`config.mk`:
```
export PLATFORM = ihp-sg13g2
export DESIGN_NAME = cipher_char_feeder
export DESIGN_NICKNAME = d
export VERILOG_FILES = /design/src/rtl/cipher_char_feeder.sv
export SDC_FILE = /design/constraint.sdc
export NUM_CORES = 1
export LEC_CHECK = 0
export ABC_AREA = 1
export BUFFER_PORTS_ARGS = -buffer_cell sg13g2_buf_2
export CORE_MARGIN = 18
export CORE_UTILIZATION = 30
export CTS_CLUSTER_DIAMETER = 80
export CTS_CLUSTER_SIZE = 6
export DETAILED_ROUTE_END_ITERATION = 8
export GPL_ROUTABILITY_DRIVEN = 0
export PLACE_DENSITY = 0.46
export RECOVER_POWER = 100
export SLEW_MARGIN = 20
export SYNTH_ARGS = -nofsm -noshare
export SYNTH_HDL_FRONTEND = slang
export SYNTH_SLANG_ARGS = --single-unit
```
`constraint.sdc`:
```
create_clock -name CLK -period 2.27 [get_ports CLK]
set_input_delay 0.1135 -clock CLK [delete_from_list [all_inputs] [get_ports CLK]]
set_output_delay 0.1135 -clock CLK [all_outputs]
set_load 0.01 [all_outputs]
```
`src/rtl/cipher_char_feeder.sv`:
```
`timescale 1ns/1ps
`default_nettype none
// ============================================================================
// Module   : cipher_char_feeder
// Purpose  : Front end for the cipher-letter decoder. Folds ASCII lowercase
//            to uppercase and forwards only the 12 legal cipher letters
//            (E T A O I N S H R D L U). Spaces and FLUSH close the current
//            word by tagging its last letter with an end-of-word flag.
//            Everything else is dropped and counted. Results are buffered in
//            a show-ahead FIFO.
// Ports    : CLK, RST_N (async, active-low)
//            IN_VALID/IN_READY/IN_CHAR  : raw character input handshake
//            FLUSH                      : level request to close pending word
//            OUT_VALID/OUT_READY        : FIFO head handshake
//            CIPHER/OUT_EOW             : FIFO head letter and end-of-word
//            COUNT                      : FIFO occupancy
//            LET_CNT/REJ_CNT            : saturating letter/reject counters
// Revision : 1.0 - initial release
// ============================================================================
module cipher_char_feeder #(
  parameter int DEPTH = 8,
  parameter int CNT_W = 16
) (
  input  logic                     CLK,
  input  logic                     RST_N,
  input  logic                     IN_VALID,
  output logic                     IN_READY,
  input  logic [7:0]               IN_CHAR,
  input  logic                     FLUSH,
  output logic                     OUT_VALID,
  input  logic                     OUT_READY,
  output logic [7:0]               CIPHER,
  output logic                     OUT_EOW,
  output logic [$clog2(DEPTH):0]   COUNT,
  output logic [CNT_W-1:0]         LET_CNT,
  output logic [CNT_W-1:0]         REJ_CNT
);

  localparam int PTR_W = $clog2(DEPTH);
  localparam logic [PTR_W:0] C_FULL = (PTR_W+1)'(DEPTH);

  // Each FIFO entry is {eow, letter}
  logic [8:0]       mem_q [DEPTH];
  logic [PTR_W-1:0] wr_ptr_q, rd_ptr_q;
  logic [PTR_W:0]   count_q, count_d;
  logic             stg_v_q, stg_v_d;
  logic [7:0]       stg_ch_q, stg_ch_d;
  logic [CNT_W-1:0] let_q, let_d, rej_q, rej_d;

  logic       w_full, w_empty, w_xfer, w_pop, w_push, w_push_eow;
  logic       w_is_letter, w_is_space, w_let_inc, w_rej_inc;
  logic [7:0] w_folded;

  assign w_full   = (count_q == C_FULL);
  assign w_empty  = (count_q == '0);
  assign IN_READY = RST_N & ~w_full & ~FLUSH;
  assign w_xfer   = IN_VALID & IN_READY;
  assign w_pop    = ~w_empty & OUT_READY;

  assign w_folded   = (IN_CHAR >= 8'd97 && IN_CHAR <= 8'd122) ? IN_CHAR - 8'd32 : IN_CHAR;
  assign w_is_space = (IN_CHAR == 8'd32);

  always_comb begin
    w_is_letter = 1'b0;
    case (w_folded)
      8'd69, 8'd84, 8'd65, 8'd79, 8'd73, 8'd78,
      8'd83, 8'd72, 8'd82, 8'd68, 8'd76, 8'd85: w_is_letter = 1'b1;
      default:                                  w_is_letter = 1'b0;
    endcase
  end

  // The staged letter is held back until we learn whether it ends a word.
  // FLUSH and an input transfer are mutually exclusive because FLUSH forces
  // IN_READY low, so the two branches never compete for the FIFO write.
  always_comb begin
    w_push     = 1'b0;
    w_push_eow = 1'b0;
    w_let_inc  = 1'b0;
    w_rej_inc  = 1'b0;
    stg_v_d    = stg_v_q;
    stg_ch_d   = stg_ch_q;
    if (w_xfer) begin
      if (w_is_letter) begin
        w_let_inc = 1'b1;
        w_push    = stg_v_q;
        stg_v_d   = 1'b1;
        stg_ch_d  = w_folded;
      end else if (w_is_space) begin
        // A space with nothing staged collapses silently
        w_push     = stg_v_q;
        w_push_eow = 1'b1;
        stg_v_d    = 1'b0;
      end else begin
        w_rej_inc = 1'b1;
      end
    end else if (FLUSH && stg_v_q && !w_full) begin
      w_push     = 1'b1;
      w_push_eow = 1'b1;
      stg_v_d    = 1'b0;
    end
  end

  always_comb begin
    count_d = count_q;
    case ({w_push, w_pop})
      2'b10:   count_d = count_q + 1'b1;
      2'b01:   count_d = count_q - 1'b1;
      default: count_d = count_q;
    endcase
    let_d = (w_let_inc && (let_q != '1)) ? let_q + 1'b1 : let_q;
    rej_d = (w_rej_inc && (rej_q != '1)) ? rej_q + 1'b1 : rej_q;
  end

  always_ff @(posedge CLK or negedge RST_N) begin
    if (!RST_N) begin
      for (int i = 0; i < DEPTH; i++) mem_q[i] <= '0;
      wr_ptr_q <= '0;
      rd_ptr_q <= '0;
      count_q  <= '0;
      stg_v_q  <= 1'b0;
      stg_ch_q <= '0;
      let_q    <= '0;
      rej_q    <= '0;
    end else begin
      if (w_push) begin
        mem_q[wr_ptr_q] <= {w_push_eow, stg_ch_q};
        wr_ptr_q        <= wr_ptr_q + 1'b1;
      end
      if (w_pop) rd_ptr_q <= rd_ptr_q + 1'b1;
      count_q  <= count_d;
      stg_v_q  <= stg_v_d;
      stg_ch_q <= stg_ch_d;
      let_q    <= let_d;
      rej_q    <= rej_d;
    end
  end

  assign OUT_VALID         = ~w_empty;
  assign {OUT_EOW, CIPHER} = mem_q[rd_ptr_q];
  assign COUNT             = count_q;
  assign LET_CNT           = let_q;
  assign REJ_CNT           = rej_q;

endmodule
`default_nettype wire

```
-- Word-level counts from Yosys, hierarchy flattened
Cells that the tools add are included.
- bits in registers: 123
- input port bits: 13
- output and inout port bits: 47
- word-level logic and storage cells: 93
- $add $sub $neg: 7
- $lt $le $gt $ge: 5
- eq/ne operators: 19
- muxes and demuxes: 25
- bitwise operators: 9
- reduce and logical (&&, ||, !) cells: 13
- operators by type and width (cell ; number):
    $eq A8 B7 Y1 const B ; 12
    $bwmux W72 ; 1
    $add A16 B1 Y16 const B ; 2
    $ne A16 B16 Y1 const B ; 2
    $bmux W9 S3 ; 1
    $demux W9 S3 ; 1
    $mux W9 ; 3
    $mux W1 ; 17
    $reduce_or A12 Y1 ; 1
    $eq A8 B6 Y1 const B ; 1
    $ge A4 B4 Y1 const B ; 2
    $ge A8 B7 Y1 const B ; 1
    $le A8 B7 Y1 const B ; 1
    $mux W8 ; 1
    $not A3 Y4 ; 2
    $pmux W4 S2 ; 1
    $sub A8 B6 Y8 const B ; 1
    $add A3 B1 Y3 const B ; 2
    $logic_and A1 B1 Y1 ; 6
    $add A4 B1 Y4 const B ; 1
    $and A1 B1 Y1 ; 4
    $eq A4 B4 Y1 const B ; 1
    $logic_not A4 Y1 ; 1
    $lt A4 B1 Y1 const B ; 1
    other kinds (8) ; 12

-- Depth between registers and ports, before layout
Gate-level depths: netlist of run 1.
- depth in word-level cells: 10
- gate-level depth with buffers: 16
- gate-level depth less buffers: 15

-- Least setup slack after synthesis of run 1
OpenSTA, ideal clock, no wires.
- kind: register to register
- start: register let_q[0], in the netlist LET_CNT[0]
- end: register let_q[9], in the netlist LET_CNT[9]
- library setup time: 0.119 ns
- data arrival time: 1.451 ns
- data required time: 2.151 ns
- path slack: 0.700 ns
- stages on the path, launching flop included: 15
- path buffers: 2
- clock period less this slack: 1.570 ns
- cells stage by stage: dfrbpq_1 > nand3_1 > nor3_2 > nand2_2 > nor2b_2 > nand2_2 > nor2b_2 > nand4_1 > nor2b_2 > nand3_1 > buf_4 > nand2_2 > buf_8 > nand2_2 > nand2_2
- word-level cells in the longest chain between the ends: 2
- elaborated cells between the ends (all ways): 3
- classes of those cells: 1 x add/sub; 1 x eq/ne; 1 x reduce/logical
- RTL lines (what ; line ; text):
    from (decl) ; 48 ; logic [CNT_W-1:0] let_q, let_d, rej_q, rej_d;
    from (signal assigned) ; 133 ; let_q <= let_d;
    branches (longest 2 deep; another with $add A16 B1 Y16) ; - ;
Parallel ways; which one is timed is not known.
A chain may end at the register's enable or synchronous reset.

-- Final worst setup path of run 1
- start: register rd_ptr_q[1]
- end: output CIPHER[2]
- word-level cells in the longest chain between the ends: 4
- RTL lines (what ; line ; text):
    from (decl) ; 44 ; logic [PTR_W-1:0] wr_ptr_q, rd_ptr_q;
    from (signal assigned) ; 129 ; if (w_pop) rd_ptr_q <= rd_ptr_q + 1'b1;
    $not A3 Y4 (not written as such) ; 139 ; assign {OUT_EOW, CIPHER} = mem_q[rd_ptr_q];
    $bmux W9 S3 ; 139 ;
    $mux W9 (not written as such) (2 in a row) ; 139 ;
    to (decl) ; 32 ; output logic [7:0] CIPHER,
Every way passes these cells. The select of a mux whose other input is x is not followed.

==> results.ini, run 1 <==
[floorplanning]
initial_core_util_pct = 30.61
taps = 0
core_sq_um = 34760
die_h_um = 224.3
ios = 60
die_w_um = 224.3
row_count = 49
dieArea_sq_um = 50320

[global_route]
grt_usage_pct = 5.728
antenna_found_initial = 0
grt_start_max_net_pins = 17
grt_pass1_wl_um = 33500
grt_pass1_vias = 5061
grt-ovfl-total = 0

[clock_network]
clockBufferDepth = 3
clockRootBuffer = buf_8
cts_buffers = 49
cts.sinks = 123
worstSkewPairLatency_ns = 0.37
cts_tree = done
h-tree-depth = 5
cts-resized-gates = 0
cts_setup_buffers = 0
clkSlewWorstSetupHoldPaths_ns = 0.02

[synthesis]
syn_area_sq_um = 10640
synth_nets = 643
synthSimpleGateAreaFrac_pct = 20.19
synth_compound_area_share_pct = 11.78
synthDistinctLibCells = 27
synth_comb_area_leader = simple AND/OR/NAND/NOR gates
yosysSeqAreaShare_pct = 56.64
syn_inst = 630
syn_area_per_cell_sq_um = 16.89
synthMuxAreaShare_pct = 2.217
synth_xor_area_share_pct = 4.366
yosys_most_used_dff = dfrbpq_1
ys_seq_elements = 123
yosysWarningCount = 1

[finish]
drive_gt1_share_pct = 11.20
fill_cells = 2233
area_growth_pct = 20.75
antenna_cells = 0
nNetsFinal = 787

[placed_design]
place_hpwl_um = 15780
portBuffers = 59

[pwr]
p_total_uw = 8208
ir_drop_mv = 7.921
leakage_uw = 1.440
power_density_nw_per_um2 = 638.9

[run_status]
outcome = finished with violations
violations = max-fanout violations

[routing]
drt_iter0_markers = 164
wirelength_um = 21120
via_per_inst = 6.084
wl_per_cell_um = 27.18
postRouteAntennaNets = 0
drc_errors = 0
drt_pass1_iterations = 4
num_vias = 4727

[critical_path]
cpPeakStageDelay_ns = 0.33
worst_path_max_delay_cell = nor2_1
cp-start-kind = flop
critPathKind = flop to output port
end_kind = output port
path_max_fanout = 8
cp_cell_sequence = inv_1 -> nor2_1 -> buf_1 -> buf_1 -> and2_1 -> nor4_1 -> nor2_1 -> buf_1
cp.arrival_ns = 1.85
crit_top_cell = buf_1
cp.required_ns = 2.16

[timing]
min_period_over_period_pct = 86.30
period_minus_slack_ns = 1.959
rsz0062_at_grt = false
finalClockSkew_ns = 0.009277
tightest_slew_ns = 0.5706
setup_violations = 0
fmax_mhz = 510.4
hold_viol = 0
drv_fanout = 1
slew_viol_final = 0
slew_headroom_pct = 77.24
setup_tns_ns = 0

[run]
max-cap-violations = 0

[min_path]
hold_class = input pin to flop

-- metrics by stage --
step / setup slack [ns] / area, sq um / cells / hold WS [ns] / utilization [%]
after detailed placement: 0.3550 / 11350 / 718 / 0.2735 / 32.66
after global placement: 0.3693 / 11350 / 718 / 0.2682 / 32.66
after CTS: 0.3094 / 12970 / 777 / 0.001554 / 37.30
after floorplan: 0.7001 / 10640 / 630 / 0.2105 / -
final: 0.3109 / 12850 / 777 / 0.005267 / 36.96
after global routing: 0.1189 / 12850 / 777 / 0.02045 / 36.96
-- flip-flops by register name (all words and copies together) (netlist names) --
| register | cells |
|---|---|
| stg_ch_q | 8 |
| wr_ptr_q | 3 |
| rd_ptr_q | 3 |
| stg_v_q | 1 |
| COUNT | 4 |
| mem_q | 72 |
| REJ_CNT | 16 |
| LET_CNT | 16 |
-- area by class of cell --
| class | instances | area (sq um) | share of cell area, % |
|---|---|---|---|
| Sequential cell | 123 | 6026 | 46.90 |
| Clock buffer | 49 | 1504 | 11.71 |
| Multi-Input combinational cell | 432 | 4070 | 31.68 |
| Clock inverter | 5 | 27.22 | 0.2118 |
| Inverter | 45 | 244.9 | 1.907 |
| Timing Repair Buffer | 123 | 976.1 | 7.598 |
-- metal layers --
layer,track usage [%],vias up,wire length [um]
Metal5,0,-,0
Metal4,0,0,338
Metal3,10.59,56,10690
Metal2,12.47,2190,10090
Metal1,-,2481,-
-- where the power goes --
group / internal, uW / switching, uW
clock: 2090 / 837
sequential: 3730 / 250
combinational: 518 / 776
-- cell usage in the layout (no fill, tap or decap), types with 22 or more instances in the layout --
| cell | n |
|---|---|
| o21ai_1 | 58 |
| buf_1 | 105 |
| a21oi_1 | 47 |
| dfrbpq_1 | 123 |
| buf_8 | 34 |
| nor2_1 | 52 |
| nand3_1 | 28 |
| nand2_1 | 109 |
| xnor2_1 | 22 |
| inv_1 | 50 |
| nand2_2 | 22 |
-- Yosys cell counts (all sizes together) (6+ instances only) --
master,count,area (sq um)
dfrbpq,123,6026
nor2b,18,174.2
nor2,52,384.7
inv,45,244.9
a22oi,13,141.0
nand2b,10,90.72
buf,30,266.7
nand3,28,254.0
nand2,131,1041
o21ai,58,526.2
mux2,13,235.9
nor3,6,68.95
a21oi,47,426.4
a221oi,11,159.7
xor2,10,145.2
xnor2,22,319.3
-- path summary, 6_finish.rpt --
kind	slack, ns	end	cells past startpoint	startpoint
worst min register to register	0.27	stg_ch_q[7]	2	stg_ch_q[7]
worst max register to register	0.33	LET_CNT[1]	13	LET_CNT[0]
max in group asynchronous	0.95	rd_ptr_q[2]	6	RST_N
min in group asynchronous	0.12	REJ_CNT[3]	1	RST_N
worst max-delay path	0.31	CIPHER[2]	8	rd_ptr_q[1]
worst min-delay path	0.005	rd_ptr_q[0]	3	OUT_READY
-- timing repair --
item / 4_1_cts / 5_1_grt
hold endpoints to repair: 5 / 0
endpoints found under the setup margin: 0 / 0
hold buffers: 5 / 0
-- cell families (layout without fill, tap and decap cells) --
| family | after synthesis | in the layout |
|---|---|---|
| flops | 123 | 123 |
| xor+xnor | 32 | 32 |
| simple gates | 258 | 258 |
| compound gates | 129 | 129 |
| buf+inv | 75 | 222 |
| mux | 13 | 13 |
-- critical path, delay by kind of cell, from the launching register on --
kind,cells,cell delay (ns)
AND/OR/NAND/NOR,4,0.56
buffers and inverters,4,0.66
flip-flops,1,0.25
Note: power is estimated with default switching activity, not from simulation.
==> inputs of run 2 (changes only) <==
--- a/config.mk
+++ b/config.mk
@@ -8,13 +8,15 @@
 export ABC_AREA = 1
 export BUFFER_PORTS_ARGS = -buffer_cell sg13g2_buf_2
 export CORE_MARGIN = 18
-export CORE_UTILIZATION = 30
+export CORE_UTILIZATION = 60
 export CTS_CLUSTER_DIAMETER = 80
 export CTS_CLUSTER_SIZE = 6
 export DETAILED_ROUTE_END_ITERATION = 8
 export GPL_ROUTABILITY_DRIVEN = 0
-export PLACE_DENSITY = 0.46
+export HOLD_SLACK_MARGIN = 0.03
+export PLACE_DENSITY = 0.83
 export RECOVER_POWER = 100
+export REMOVE_ABC_BUFFERS = 1
 export SLEW_MARGIN = 20
 export SYNTH_ARGS = -nofsm -noshare
 export SYNTH_HDL_FRONTEND = slang
==> results.ini, run 2 (synthesized netlist as in run 1, its figures left out) <==
[run_status]
outcome = finished with violations  ; unchanged
violations = max-fanout violations  ; unchanged

[pwr]
power_frac_comb_pct = 18.8  ; was 15.8%
sw_frac_of_total_pct = 24.10  ; was 22.70%
ir_drop_mv = 9.749  ; was 7.921 mV
p_clk_share_pct = 24.2  ; was 35.7%
leakage_uw = 0.3683  ; was 1.440 uW
switchingPower_uw = 1681  ; was 1863 uW
pwr-share-seq_pct = 57.0  ; was 48.5%
p_total_uw = 6975  ; was 8208 uW
power_density_nw_per_um2 = 569.8  ; was 638.9 nW/um^2
p_int_uw = 5294  ; was 6344 uW

[finish]
final_common_cell = dfrbpq_1  ; unchanged
nNetsFinal = 791  ; was 787
drive_gt1_share_pct = 10.76  ; was 11.20%
regMostFlops = mem_q  ; unchanged
antenna_cells = 0  ; unchanged
area_growth_pct = 15.06  ; was 20.75%
fin_cells = 781  ; was 777
layout_common_cells = dfrbpq_1, nand2_1, buf_1  ; unchanged
largest_register_ffs = 72  ; unchanged

[clock_network]
cts_buffers = 49  ; unchanged
h-tree-depth = 5  ; unchanged
clkSlewWorstSetupHoldPaths_ns = 0.04  ; was 0.02 ns
cts.sinks = 123  ; unchanged
clockBufferDepth = 3  ; unchanged
clockRootBuffer = buf_4  ; was buf_8
cts-resized-gates = 0  ; unchanged
cts_tree = done  ; unchanged
worstSkewPairLatency_ns = 0.43  ; was 0.37 ns

[placed_design]
post-place-ws_ns = 0.3818  ; was 0.3550 ns
post-place-cells = 719  ; was 718
portBuffers = 59  ; unchanged
place_hpwl_um = 14580  ; was 15780 um

[routing]
drc_errors = 0  ; unchanged
via_per_inst = 6.306  ; was 6.084
postRouteAntennaNets = 0  ; unchanged
num_vias = 4925  ; was 4727
drt_iter0_markers = 350  ; was 164
drt_pass1_iterations = 4  ; unchanged
wl_metal2_um = 10820  ; was 10090 um
wl_per_cell_um = 25.76  ; was 27.18 um
dr_wl_metal3_um = 8620  ; was 10690 um
dr_wl_metal4_um = 671  ; was 338 um
wirelength_um = 20120  ; was 21120 um

[timing]
min_period_over_period_pct = 87.45  ; was 86.30%
fmax_mhz = 503.7  ; was 510.4 MHz
slew_viol_final = 0  ; unchanged
setup_violations = 0  ; unchanged
tightest_slew_ns = 0.5103  ; was 0.5706 ns
hold_viol = 0  ; unchanged
finalClockSkew_ns = 0.01231  ; was 0.009277 ns
slew_headroom_pct = 79.65  ; was 77.24%
setup_tns_ns = 0  ; unchanged
drv_fanout = 1  ; unchanged
period_minus_slack_ns = 1.985  ; was 1.959 ns
rsz0062_at_grt = false  ; unchanged
timing.final.ws_setup_ns = 0.2848  ; was 0.3109 ns

[floorplanning]
initial_core_util_pct = 62.49  ; was 30.61%
taps = 0  ; unchanged
ios = 60  ; unchanged
die_h_um = 169.2  ; was 224.3 um
die_w_um = 169.2  ; was 224.3 um
dieArea_sq_um = 28620  ; was 50320 sq um
row_count = 34  ; was 49
core_sq_um = 17030  ; was 34760 sq um

[global_route]
grt_usage_pct = 9.736  ; was 5.728%
grt_pass1_wl_um = 32360  ; was 33500 um
antenna_found_initial = 0  ; unchanged
grt_pass1_vias = 5034  ; was 5061
grt-ovfl-total = 0  ; unchanged
grt_start_max_net_pins = 17  ; unchanged

[run]
max-cap-violations = 0  ; unchanged

[critical_path]
cp-start-kind = flop  ; unchanged
end_kind = flop  ; was output port
r2r_start = LET_CNT[0]  ; unchanged
reg2reg_to = LET_CNT[6]  ; was LET_CNT[1]
reg2reg_slack_ns = 0.28  ; was 0.33 ns
critPathKind = flop to flop  ; was flop to output port
cp.arrival_ns = 2.29  ; was 1.85 ns
rr_worst_depth = 13  ; unchanged
path_max_fanout = 6  ; was 8
cp.required_ns = 2.57  ; was 2.16 ns

[min_path]
min_from = IN_VALID  ; was OUT_READY
min_to = stg_v_q  ; was rd_ptr_q[0]
hold_class = input pin to flop  ; unchanged
hold_depth = 5  ; was 3

run 2: what timing repair did:
action,CTS,global route
hold buffers,8,0
hold endpoints to repair,10,0
setup buffers,0,0
run 2: worst max-delay path by stage:
stage	from	to	slack [ns]	depth (start not counted)
finish	LET_CNT[0]	LET_CNT[6]	0.28	13
global route	LET_CNT[0]	LET_CNT[1]	0.06	13
CTS	LET_CNT[0]	LET_CNT[1]	0.38	13
detailed placement	LET_CNT[0]	LET_CNT[6]	0.38	13
global placement	LET_CNT[0]	LET_CNT[6]	0.53	13
floorplan	LET_CNT[0]	LET_CNT[13]	0.36	12
run 2: power by group through the flow:
stage | sequential (uW) | clock (uW) | combinational [uW]
2_1_floorplan | 3970 | 0 | 796
3_3_place_gp | 3980 | 0 | 1280
3_5_place_dp | 4000 | 0 | 1340
4_1_cts | 3970 | 1700 | 1360
5_1_grt | 4020 | 1820 | 1470
6_report | 3970 | 1690 | 1310
run 2: worst max-delay path: stages (launching register included):
cell and delay [ns]:
dfrbpq_1 0.24, nand3_1 0.21, nor3_2 0.13, nand2_1 0.13
nor2b_2 0.08, nand2_1 0.10, nor2b_2 0.10, nand4_1 0.18
nor2b_2 0.11, nand3_1 0.12, nand2_1 0.13, buf_1 0.20
nand2_1 0.10, nand2_2 0.04
run 2: final cells by class:
cell class | instances | area (sq um)
clock buffer | 49 | 856.4
sequential | 123 | 6026
fill | 793 | 4785
clock inverter | 5 | 27.22
timing repair buffer | 127 | 1014
multi-input combinational | 432 | 4073
inverter | 45 | 244.9
run 2: per-stage QoR:
stage	cell area, sq um	utilization [%]	hold slack [ns]
floorplan	10370	-	0.2105
global placement	11340	66.62	0.2639
detailed placement	11340	66.62	0.2816
CTS	12360	72.58	0.06750
global route	12240	71.90	0.07980
finish	12240	71.90	0.09071
run 2: metal layers:
layer   track usage, %  part of all wire, %  vias to the layer above
Metal2           25.68                   54                     2331
Metal4         0.04785                  3.3                        0
Metal1               -                    -                     2484
Metal3           14.54                   43                      110
Metal5               0                    0                        -
